### config.mk
export PLATFORM = ihp-sg13g2
export DESIGN_NAME = fetch_unit_flat
export DESIGN_NICKNAME = d
export VERILOG_FILES = /design/src/rtl/fetch_unit_if.sv /design/src/rtl/fetch_unit.sv /design/src/flat_wrapper.sv
export SDC_FILE = /design/constraint.sdc
export NUM_CORES = 1
export LEC_CHECK = 0
export BUFFER_PORTS_ARGS = -buffer_cell sg13g2_buf_1
export CAP_MARGIN = 10
export CORE_UTILIZATION = 48
export CTS_CLUSTER_DIAMETER = 50
export DETAILED_ROUTE_END_ITERATION = 12
export GPL_TIMING_DRIVEN = 0
export PLACE_DENSITY = 0.75
export SLEW_MARGIN = 30
export SYNTH_ARGS = -nofsm -noshare
export SYNTH_HDL_FRONTEND = slang
export SYNTH_SLANG_ARGS = --single-unit
### constraint.sdc
create_clock -name clk -period 1.2 [get_ports clk]
set_input_delay 0 -clock clk [delete_from_list [all_inputs] [get_ports clk]]
set_output_delay 0 -clock clk [all_outputs]
set_load 0.005 [all_outputs]
### src/rtl/fetch_unit_if.sv
// Bus bundle between the fetch stage, instruction memory, execute (redirect) and decode.
interface fetch_unit_if;
  logic        imem_req;
  logic [31:0] imem_addr;
  logic        imem_gnt;
  logic        imem_rvalid;
  logic [31:0] imem_rdata;
  logic        redirect;
  logic [31:0] redirect_pc;
  logic        instr_valid;
  logic [31:0] instr;
  logic [31:0] pc;
  logic        instr_ready;

  modport master (
    output imem_req, imem_addr, instr_valid, instr, pc,
    input  imem_gnt, imem_rvalid, imem_rdata, redirect, redirect_pc, instr_ready
  );

  modport slave (
    input  imem_req, imem_addr, instr_valid, instr, pc,
    output imem_gnt, imem_rvalid, imem_rdata, redirect, redirect_pc, instr_ready
  );
endinterface

### src/rtl/fetch_unit.sv
// RV32I fetch stage: owns the PC, issues word fetches, buffers two slots in a ring for decode.
// Slot states:
//   EMPTY   | slot free
//   PENDING | request granted, waiting for the memory response
//   FULL    | instruction captured, presented to decode when at head
module fetch_unit #(
  parameter logic [31:0] RESET_PC = 32'h0000_0000
) (
  input logic          clk,
  input logic          rst_n,
  fetch_unit_if.master bus
);

  typedef enum logic [1:0] {
    EMPTY   = 2'd0,
    PENDING = 2'd1,
    FULL    = 2'd2
  } slot_state_e;

  slot_state_e st_q[2];
  slot_state_e st_d[2];
  logic [31:0] slot_pc_q[2];
  logic [31:0] slot_pc_d[2];
  logic [31:0] slot_instr_q[2];
  logic [31:0] slot_instr_d[2];
  logic        head_q, head_d;
  logic        tail_q, tail_d;
  logic        fill_q, fill_d;
  logic [1:0]  drop_q, drop_d;
  logic [31:0] pc_q, pc_d;

  logic [1:0]  occ;
  logic [1:0]  pend;
  logic        pop;
  logic        grant;
  logic [2:0]  budget;

  always_comb begin
    occ  = 2'd0;
    pend = 2'd0;
    for (int i = 0; i < 2; i++) begin
      if (st_q[i] != EMPTY)   occ  = occ + 2'd1;
      if (st_q[i] == PENDING) pend = pend + 2'd1;
    end
  end

  assign bus.instr_valid = (st_q[head_q] == FULL);
  assign bus.instr       = slot_instr_q[head_q];
  assign bus.pc          = slot_pc_q[head_q];
  assign bus.imem_addr   = pc_q;

  assign pop = bus.instr_valid & bus.instr_ready;

  // Slots freed by this cycle's pop can be refilled immediately; discarded
  // in-flight responses still occupy memory capacity.
  assign budget       = {1'b0, occ} + {1'b0, drop_q} - {2'b00, pop};
  assign bus.imem_req = !bus.redirect && (budget < 3'd2);
  assign grant        = bus.imem_req & bus.imem_gnt;

  always_comb begin
    st_d         = st_q;
    slot_pc_d    = slot_pc_q;
    slot_instr_d = slot_instr_q;
    head_d       = head_q;
    tail_d       = tail_q;
    fill_d       = fill_q;
    drop_d       = drop_q;
    pc_d         = pc_q;

    if (bus.redirect) begin
      for (int i = 0; i < 2; i++) st_d[i] = EMPTY;
      head_d = 1'b0;
      tail_d = 1'b0;
      fill_d = 1'b0;
      pc_d   = bus.redirect_pc & ~32'd3;
      drop_d = drop_q + pend - {1'b0, bus.imem_rvalid};
    end else begin
      if (pop) begin
        st_d[head_q] = EMPTY;
        head_d       = ~head_q;
      end
      if (bus.imem_rvalid) begin
        if (drop_q != 2'd0) begin
          drop_d = drop_q - 2'd1;
        end else begin
          st_d[fill_q]         = FULL;
          slot_instr_d[fill_q] = bus.imem_rdata;
          fill_d               = ~fill_q;
        end
      end
      // Applied last: with both slots busy and a pop, tail aliases the freed head slot.
      if (grant) begin
        st_d[tail_q]      = PENDING;
        slot_pc_d[tail_q] = pc_q;
        tail_d            = ~tail_q;
        pc_d              = pc_q + 32'd4;
      end
    end
  end

  always_ff @(posedge clk or negedge rst_n) begin
    if (!rst_n) begin
      for (int i = 0; i < 2; i++) begin
        st_q[i]         <= EMPTY;
        slot_pc_q[i]    <= '0;
        slot_instr_q[i] <= '0;
      end
      head_q <= 1'b0;
      tail_q <= 1'b0;
      fill_q <= 1'b0;
      drop_q <= 2'd0;
      pc_q   <= RESET_PC;
    end else begin
      st_q         <= st_d;
      slot_pc_q    <= slot_pc_d;
      slot_instr_q <= slot_instr_d;
      head_q       <= head_d;
      tail_q       <= tail_d;
      fill_q       <= fill_d;
      drop_q       <= drop_d;
      pc_q         <= pc_d;
    end
  end

endmodule

### src/flat_wrapper.sv
// flat-port wrapper written by rule: the top's interface ports become plain ports
module fetch_unit_flat 
#(
  parameter logic [31:0] RESET_PC = 32'h0000_0000
)
  (clk, rst_n, bus_imem_req, bus_imem_addr, bus_instr_valid, bus_instr, bus_pc, bus_imem_gnt, bus_imem_rvalid, bus_imem_rdata, bus_redirect, bus_redirect_pc, bus_instr_ready);
  fetch_unit_if bus_i ();
  input logic clk;
  input logic rst_n;
  output wire logic [$bits(bus_i.imem_req)-1:0] bus_imem_req;
  output wire logic [$bits(bus_i.imem_addr)-1:0] bus_imem_addr;
  output wire logic [$bits(bus_i.instr_valid)-1:0] bus_instr_valid;
  output wire logic [$bits(bus_i.instr)-1:0] bus_instr;
  output wire logic [$bits(bus_i.pc)-1:0] bus_pc;
  input wire logic [$bits(bus_i.imem_gnt)-1:0] bus_imem_gnt;
  input wire logic [$bits(bus_i.imem_rvalid)-1:0] bus_imem_rvalid;
  input wire logic [$bits(bus_i.imem_rdata)-1:0] bus_imem_rdata;
  input wire logic [$bits(bus_i.redirect)-1:0] bus_redirect;
  input wire logic [$bits(bus_i.redirect_pc)-1:0] bus_redirect_pc;
  input wire logic [$bits(bus_i.instr_ready)-1:0] bus_instr_ready;
  assign bus_imem_req = bus_i.imem_req;
  assign bus_imem_addr = bus_i.imem_addr;
  assign bus_instr_valid = bus_i.instr_valid;
  assign bus_instr = bus_i.instr;
  assign bus_pc = bus_i.pc;
  assign bus_i.imem_gnt = bus_imem_gnt;
  assign bus_i.imem_rvalid = bus_imem_rvalid;
  assign bus_i.imem_rdata = bus_imem_rdata;
  assign bus_i.redirect = bus_redirect;
  assign bus_i.redirect_pc = bus_redirect_pc;
  assign bus_i.instr_ready = bus_instr_ready;
  fetch_unit #(.RESET_PC(RESET_PC)) u_core (.clk(clk), .rst_n(rst_n), .bus(bus_i));
endmodule
==> impl_metrics.json, run 1 <==
{
  "slew_violations": 0,
  "cp-startpoint": "u_core.st_q[2]$_DFF_PN0_",
  "drive_gt1_share_pct": 20.8,
  "ys_seq_elements": 163,
  "hold_violations": 0,
  "core_um2": 30500,
  "seq_area_frac_synth_pct": 53.8,
  "synth_area_um2": 14800,
  "crit_required_ns": 1.45,
  "synth.distinct_cells": 31,
  "clk_pin_slew_worst_paths_ns": 0.03,
  "antenna_found_initial": 0,
  "r2r-start": "u_core.st_q[2]$_DFF_PN0_",
  "gr-usage-all-layers_pct": 10.9,
  "die_x_um": 211,
  "die_area_um2": 44500,
  "dp_cells": 938,
  "hold_path.class": "in2reg",
  "finalPower_mw": 23.9,
  "post_drt_wl_per_cell_um": 34.7,
  "path_class": "reg2reg",
  "hpwlAfterDp_um": 25200,
  "synth_comb_area_leader": "multiplexers",
  "routed-via-count": 7362,
  "min_period_over_period_pct": 130,
  "synth_warnings": 1,
  "clock_sinks": 163,
  "p_per_area_nw_per_um2": 1090,
  "via_per_inst": 6.45,
  "detail_route.wirelength.metal2_um": 20500,
  "tns_ns": -32.47,
  "path_max_fanout": 8,
  "layout_setup_ws_ns": -0.357,
  "skew_ns": 0.00790,
  "htree_num_levels": 5,
  "clock.fmax_mhz": 642,
  "start_util_pct": 48.7,
  "hold_depth": 5,
  "rsz0062_at_grt": "yes",
  "drt_iter0_drc": 494,
  "synth_compound_area_share_pct": 4.67,
  "whs_endpoint": "u_core.bus.imem_addr[8]$_DFFE_PN0P_",
  "synthCells": 708,
  "overflow": 0,
  "peakVddDrop_mv": 11.4,
  "gp_congestion": 0.546,
  "period_minus_slack_ns": 1.56,
  "drt_wl_total_um": 39600,
  "worstMarginPinSlew_ns": 0.279,
  "grt_pass1_vias": 7401,
  "cts_tree": "built",
  "reg2reg_to": "u_core.slot_pc_q[28]$_DFFE_PN0P_",
  "preCtsSetupSlack_ns": -0.478,
  "rrSetupSlack_ns": -0.36,
  "diodes": 0,
  "slew_headroom_pct": 88.9,
  "drt_first_pass_iters": 6,
  "portBuffers": 160,
  "grt_pass1_wl_um": 55500,
  "p_leak_nw": 795,
  "r2r.worst_path.cells": 11,
  "setup_viol": 212,
  "outcome": "complete, but fails checks",
  "grt_max_degree": 17,
  "hp-start": "bus_imem_gnt",
  "finalNonFillerCells": 1142,
  "die_h_um": 211,
  "synthMuxAreaShare_pct": 23.5,
  "io_pins": 168,
  "clk_path_buf_depth": 3,
  "drc": 0,
  "synthXorXnorAreaFrac_pct": 0.489,
  "drv_fanout": 1,
  "cts_root_buf": "buf_8",
  "dr_wl_metal3_um": 16800,
  "nets": 1209,
  "avgSynthCellArea_um2": 21.0,
  "synth_simple_gate_area_share_pct": 13.2,
  "nWellTaps": 0,
  "violations": "fanout limit, setup timing",
  "area_delta_synth_final_pct": 47.0,
  "metal4_length_um": 2260,
  "ant_nets": 0,
  "cp.arrival_ns": 1.81,
  "insertion_delay_ns": 0.37,
  "start_kind": "register",
  "cts-buffers-inserted": 49,
  "drv_cap": 0,
  "cp-end-kind": "register",
  "whs_ns": 0.0627,
  "rows": 46
}
## state kept, by name, summed over array words and instances, names as in the netlist
signal,flops
u_core.tail_q,1
u_core.drop_q,2
u_core.head_q,1
u_core.slot_pc_q,60
u_core.slot_instr_q,64
u_core.bus.imem_addr,30
u_core.fill_q,1
u_core.st_q,4
## routing by layer
metal	GRT usage [%]	part of all wire, %	vias to the layer above
Metal2	27.1	52	3525
Metal1	-	-	3510
Metal5	0	0.056	-
Metal3	17.1	42	319
Metal4	0.468	5.7	8
## critical path: stages (launching register included)
cell and delay, ns:
dfrbpq_2 0.19, buf_2 0.10, nor2_2 0.07, o21ai_1 0.11
buf_1 0.10, a221oi_1 0.15, buf_2 0.13, nand3b_1 0.14
buf_8 0.14, buf_8 0.09, buf_16 0.08, mux2_1 0.13
## worst max-delay path by stage
| stage | end | slack (ns) | cells past startpoint |
|---|---|---|---|
| 2_1_floorplan | u_core.bus.imem_addr[11]$_DFFE_PN0P_ | -0.07 | 7 |
| 3_3_place_gp | u_core.slot_instr_q[51]$_DFFE_PN0P_ | -2.95 | 1 |
| 3_5_place_dp | u_core.slot_instr_q[39]$_DFFE_PN0P_ | -0.48 | 8 |
| 4_1_cts | u_core.slot_pc_q[20]$_DFFE_PN0P_ | -0.23 | 11 |
| 5_1_grt | u_core.slot_pc_q[40]$_DFFE_PN0P_ | -0.44 | 11 |
| 6_report | u_core.slot_pc_q[28]$_DFFE_PN0P_ | -0.36 | 11 |
## stage by stage
step,cell area [µm²],utilization [%]
3_3_place_gp,16100,52.7
5_1_grt,21800,71.6
6_report,21800,71.6
3_5_place_dp,16500,54.3
4_1_cts,20800,68.3
2_1_floorplan,14900,-
## logic make-up (layout without fill, tap and decap cells)
logic type,after synthesis,count (layout)
XOR/XNOR,5,5
multiplexers,192,192
flip-flops,163,163
other,1,4
AND/OR/NAND/NOR,215,215
buffers and inverters,70,501
AO/OA/AOI/OAI,62,62
## cells in the mapped netlist (all sizes together)
| master | instances | area, µm² |
|---|---|---|
| nand2b | 32 | 290 |
| nand3b | 3 | 38.1 |
| or2 | 1 | 9.07 |
| xnor2 | 5 | 72.6 |
| tielo | 1 | 7.26 |
| nand3 | 51 | 463 |
| a22oi | 15 | 163 |
| a21o | 24 | 305 |
| nor4 | 1 | 21.8 |
| mux2 | 192 | 3480 |
| nand2 | 30 | 221 |
| nor2 | 28 | 210 |
| o21ai | 11 | 99.8 |
| dfrbpq | 163 | 7990 |
| nor2b | 27 | 249 |
| nor3 | 22 | 214 |
| buf | 62 | 606 |
| and2 | 4 | 36.3 |
| and3 | 2 | 25.4 |
| inv | 8 | 43.5 |
| a221oi | 3 | 43.5 |
| a21oi | 9 | 81.6 |
| nand4 | 8 | 87.1 |
| and4 | 6 | 87.1 |
## layout by cell type (no fill, tap or decap), types with 6 or more instances in the layout
cell / Yosys / final
buf_16: 0 / 50
nand2b_1: 32 / 32
dlygate4sd3_1: 0 / 66
buf_1: 34 / 225
nor2b_2: 1 / 6
inv_1: 8 / 9
o21ai_1: 11 / 11
dfrbpq_1: 163 / 149
nor2b_1: 26 / 21
a21o_1: 24 / 24
dfrbpq_2: 0 / 14
buf_8: 5 / 76
mux2_1: 192 / 192
nor3_1: 20 / 18
nand4_1: 8 / 8
buf_2: 17 / 70
a21oi_1: 9 / 9
a22oi_1: 15 / 15
nand2_1: 29 / 26
nor2_1: 26 / 23
nand3_1: 51 / 51
## final cells by class
| class | instances | area (µm²) |
|---|---|---|
| Sequential cell | 163 | 8010 |
| Inverter | 8 | 58.1 |
| Buffer | 52 | 1020 |
| Multi-Input combinational cell | 474 | 6260 |
| Clock inverter | 3 | 16.3 |
| Tie cell | 4 | 29.0 |
| Fill cell | 1160 | 8640 |
| Clock buffer | 51 | 1520 |
| Timing Repair Buffer | 387 | 4920 |
## power by group
part,internal [mW],switching (mW),total [mW]
clock,3.98,1.88,5.85
sequential,10.4,0.901,11.3
combinational,4.21,2.48,6.69
## timing repair
action                     CTS  global route
setup endpoints to repair  217           217
gates cloned                 0             0
setup buffers               53            47
gates resized for setup    193            98
hold endpoints to repair    96             0
hold buffers                66             0
pin swaps                   15            17
(Power assumes the default switching activity.)
==> run 2, diff against run 1 <==
--- a/config.mk
+++ b/config.mk
@@ -5,13 +5,14 @@
 export SDC_FILE = /design/constraint.sdc
 export NUM_CORES = 1
 export LEC_CHECK = 0
+export ABC_AREA = 1
 export BUFFER_PORTS_ARGS = -buffer_cell sg13g2_buf_1
 export CAP_MARGIN = 10
 export CORE_UTILIZATION = 48
 export CTS_CLUSTER_DIAMETER = 50
 export DETAILED_ROUTE_END_ITERATION = 12
 export GPL_TIMING_DRIVEN = 0
-export PLACE_DENSITY = 0.75
+export PLACE_DENSITY = 0.76
 export SLEW_MARGIN = 30
 export SYNTH_ARGS = -nofsm -noshare
 export SYNTH_HDL_FRONTEND = slang
==> constraint.sdc (replaced) <==
create_clock -name clk -period 1.2 [get_ports clk]
set_input_delay 0 -clock clk [delete_from_list [all_inputs] [get_ports clk]]
set_output_delay 0 -clock clk [all_outputs]
set_load 0.02 [all_outputs]
==> run 2 against run 1 <==
The run still ends with fanout limit, setup timing unresolved; via count rose by 13%; clock skew up 0.0027 ns; sequential cell count is the same; non-clock buffer count up 25; utilization up 9.9 points; combinational power grew 31%; largest cell class unchanged; largest power group unchanged.
==> impl_metrics.json, run 2 <==
{
  "max_stage_delay_ns": 0.20,
  "rows": 44,
  "min_period_over_period_pct": 209,
  "crit_chain": "nand3_1, nor3_2, nand4_1, buf_2, nor3_2, nand4_1, buf_2, nor3_2, nand4_1, nor3_2, nand4_1, buf_4, buf_8, nor2_2, nand2_2, xnor2_1, nand2_1, nand3_1",
  "insertion_delay_ns": 0.38,
  "via_per_inst": 6.54,
  "layout_setup_ws_ns": -1.31,
  "clk_path_buf_depth": 3,
  "synthFlopType": "dfrbpq_1",
  "ant_nets": 0,
  "routed-via-count": 8340,
  "final_cell_mix": "buf_1, dfrbpq_1, nand2_1",
  "start_util_pct": 49.1,
  "nWellTaps": 0,
  "cp-end-kind": "register",
  "multi_input_area_um2": 5600,
  "synthCells": 809,
  "hold_violations": 0,
  "die_area_um2": 41900,
  "drv_cap": 0,
  "cts-buffers-inserted": 49,
  "slew_headroom_pct": 84.9,
  "slowest_stage": "nand4_1",
  "synth_common_cells": "dfrbpq_1, nand2_1, o21ai_1, inv_1, nor2_1",
  "worst-path-stages": 18,
  "drt_wl_total_um": 45700,
  "path_max_fanout": 2,
  "cp.arrival_ns": 2.73,
  "stdcell_area_um2": 23000,
  "violations": "fanout limit, setup timing",
  "period_minus_slack_ns": 2.51,
  "grt_max_degree": 17,
  "p_per_area_nw_per_um2": 1140,
  "r2r-start": "u_core.bus.imem_addr[2]$_DFFE_PN0P_",
  "clock_sinks": 163,
  "rsz0062_at_grt": "yes",
  "outcome": "complete, but fails checks",
  "synth_most_common_cell": "dfrbpq_1",
  "drt_first_pass_iters": 5,
  "critPathBufInv": 4,
  "cp_top_family": "simple AND/OR/NAND/NOR gates",
  "top_register": "u_core.slot_instr_q",
  "start_kind": "register",
  "rrSetupSlack_ns": -1.31,
  "drt_iter0_drc": 762,
  "num-fill-cells": 889,
  "ys_seq_elements": 163,
  "clock.fmax_mhz": 399,
  "clk_pin_slew_worst_paths_ns": 0.03,
  "die_h_um": 205,
  "htree_num_levels": 5,
  "drc": 0,
  "cts_tree": "built",
  "placed_cell_area_um2": 16300,
  "gr-usage-all-layers_pct": 12.9,
  "core_um2": 28200,
  "synth_warnings": 1,
  "diodes": 0,
  "p_leak_nw": 633,
  "slew_violations": 0,
  "io_pins": 168,
  "nets": 1344,
  "avgSynthCellArea_um2": 17.1,
  "portBuffers": 161,
  "worstMarginPinSlew_ns": 0.378,
  "skew_ns": 0.0106,
  "regArea_um2": 8000,
  "synth_area_um2": 13800,
  "post_drt_wl_per_cell_um": 35.8,
  "cts_root_buf": "buf_8",
  "synth_largest_area_cell": "dfrbpq_1",
  "final_common_cell": "buf_1",
  "grt_pass1_wl_um": 61200,
  "synth.distinct_cells": 22,
  "seq_area_frac_synth_pct": 57.7,
  "tns_ns": -90.15,
  "drive_gt1_share_pct": 31.3,
  "preCtsSetupSlack_ns": -1.94,
  "endpoint": "u_core.bus.imem_addr[30]$_DFFE_PN0P_",
  "gp_congestion": 0.524,
  "cp-startpoint": "u_core.bus.imem_addr[2]$_DFFE_PN0P_",
  "crit_required_ns": 1.42,
  "hold_path.class": "in2reg",
  "drv_fanout": 1,
  "synthDominantCellAreaShare_pct": 57.7,
  "antenna_found_initial": 0,
  "peakVddDrop_mv": 23.6,
  "r2r.worst_path.cells": 18,
  "grt_pass1_vias": 8083,
  "area_delta_synth_final_pct": 66.1,
  "overflow": 0,
  "die_x_um": 205,
  "largest_reg_flops": 64,
  "hpwlAfterDp_um": 25300,
  "ys_top_cells_by_area": "dfrbpq_1, mux2_1, nand2_1, o21ai_1, a21oi_1",
  "reg2reg_to": "u_core.bus.imem_addr[30]$_DFFE_PN0P_",
  "path_class": "reg2reg",
  "setup_viol": 195
}
[run 2: worst min-delay path, cell delays in order]
cell,delay [ns]
buf_1,0.09
buf_1,0.14
a22oi_1,0.10
nand2_1,0.06
[run 2: per-stage QoR]
step           utilization (%)  instances  total power, mW  hold WS (ns)
2_1_floorplan                -        812             15.0        0.0640
3_3_place_gp              55.9        973             16.7         0.188
3_5_place_dp              57.7       1046             16.9         0.192
4_1_cts                   74.4       1288             23.8       0.00357
5_1_grt                   81.5       1276             27.1        0.0366
6_report                  81.5       1276             26.3        0.0388
[run 2: timing repair]
action / in CTS / in global routing
pin swaps: 23 / 35
setup endpoints to repair: 216 / 216
setup buffers: 137 / 56
hold buffers: 66 / 0
hold endpoints to repair: 99 / 0
gates resized for setup: 166 / 271
gates cloned: 0 / 0
[run 2: cells by family (layout without fill, tap and decap cells)]
| logic type | count (synthesis) | in the layout | synth area share, % |
|---|---|---|---|
| mux | 62 | 62 | 8.13 |
| other cells | 1 | 4 | 0.0525 |
| simple gates | 254 | 254 | 14.4 |
| buf+inv | 135 | 599 | 6.13 |
| xor+xnor | 12 | 12 | 1.26 |
| compound gates | 182 | 182 | 12.3 |
| flops | 163 | 163 | 57.7 |
[run 2: cell type report]
class	count	area share (%)
timing repair buffer	416	26.6
clock buffer	50	6.58
sequential	163	34.8
clock inverter	3	0.0711
buffer	48	5.26
multi-input combinational	510	24.4
tie	4	0.126
inverter	82	2.14
[run 2: where the power goes]
part,internal [mW],switching (mW)
clock,3.97,1.95
combinational,4.59,4.19
sequential,10.5,1.09
total,19.1,7.23
[run 2: worst min-delay path by stage]
stage | start | endpoint | slack (ns) | cells after the start
2_1_floorplan | bus_redirect | bus_imem_req | 0.06 | 1
3_3_place_gp | bus_imem_rdata[16] | u_core.slot_instr_q[48]$_DFFE_PN0P_ | 0.19 | 3
3_5_place_dp | bus_imem_rdata[22] | u_core.slot_instr_q[22]$_DFFE_PN0P_ | 0.19 | 3
4_1_cts | bus_imem_rvalid | u_core.drop_q[0]$_DFFE_PN0P_ | 0.004 | 6
5_1_grt | bus_redirect | u_core.bus.imem_addr[23]$_DFFE_PN0P_ | 0.04 | 4
6_report | bus_redirect | u_core.bus.imem_addr[23]$_DFFE_PN0P_ | 0.04 | 4
[run 2: layer usage]
metal	wire length [µm]	share of wire (%)	global-route usage, %	vias up
Metal5	8	0.018	0	-
Metal3	18700	41	19.4	561
Metal2	22800	50	32.6	4020
Metal4	4170	9.1	1.36	6
Metal1	-	-	-	3753
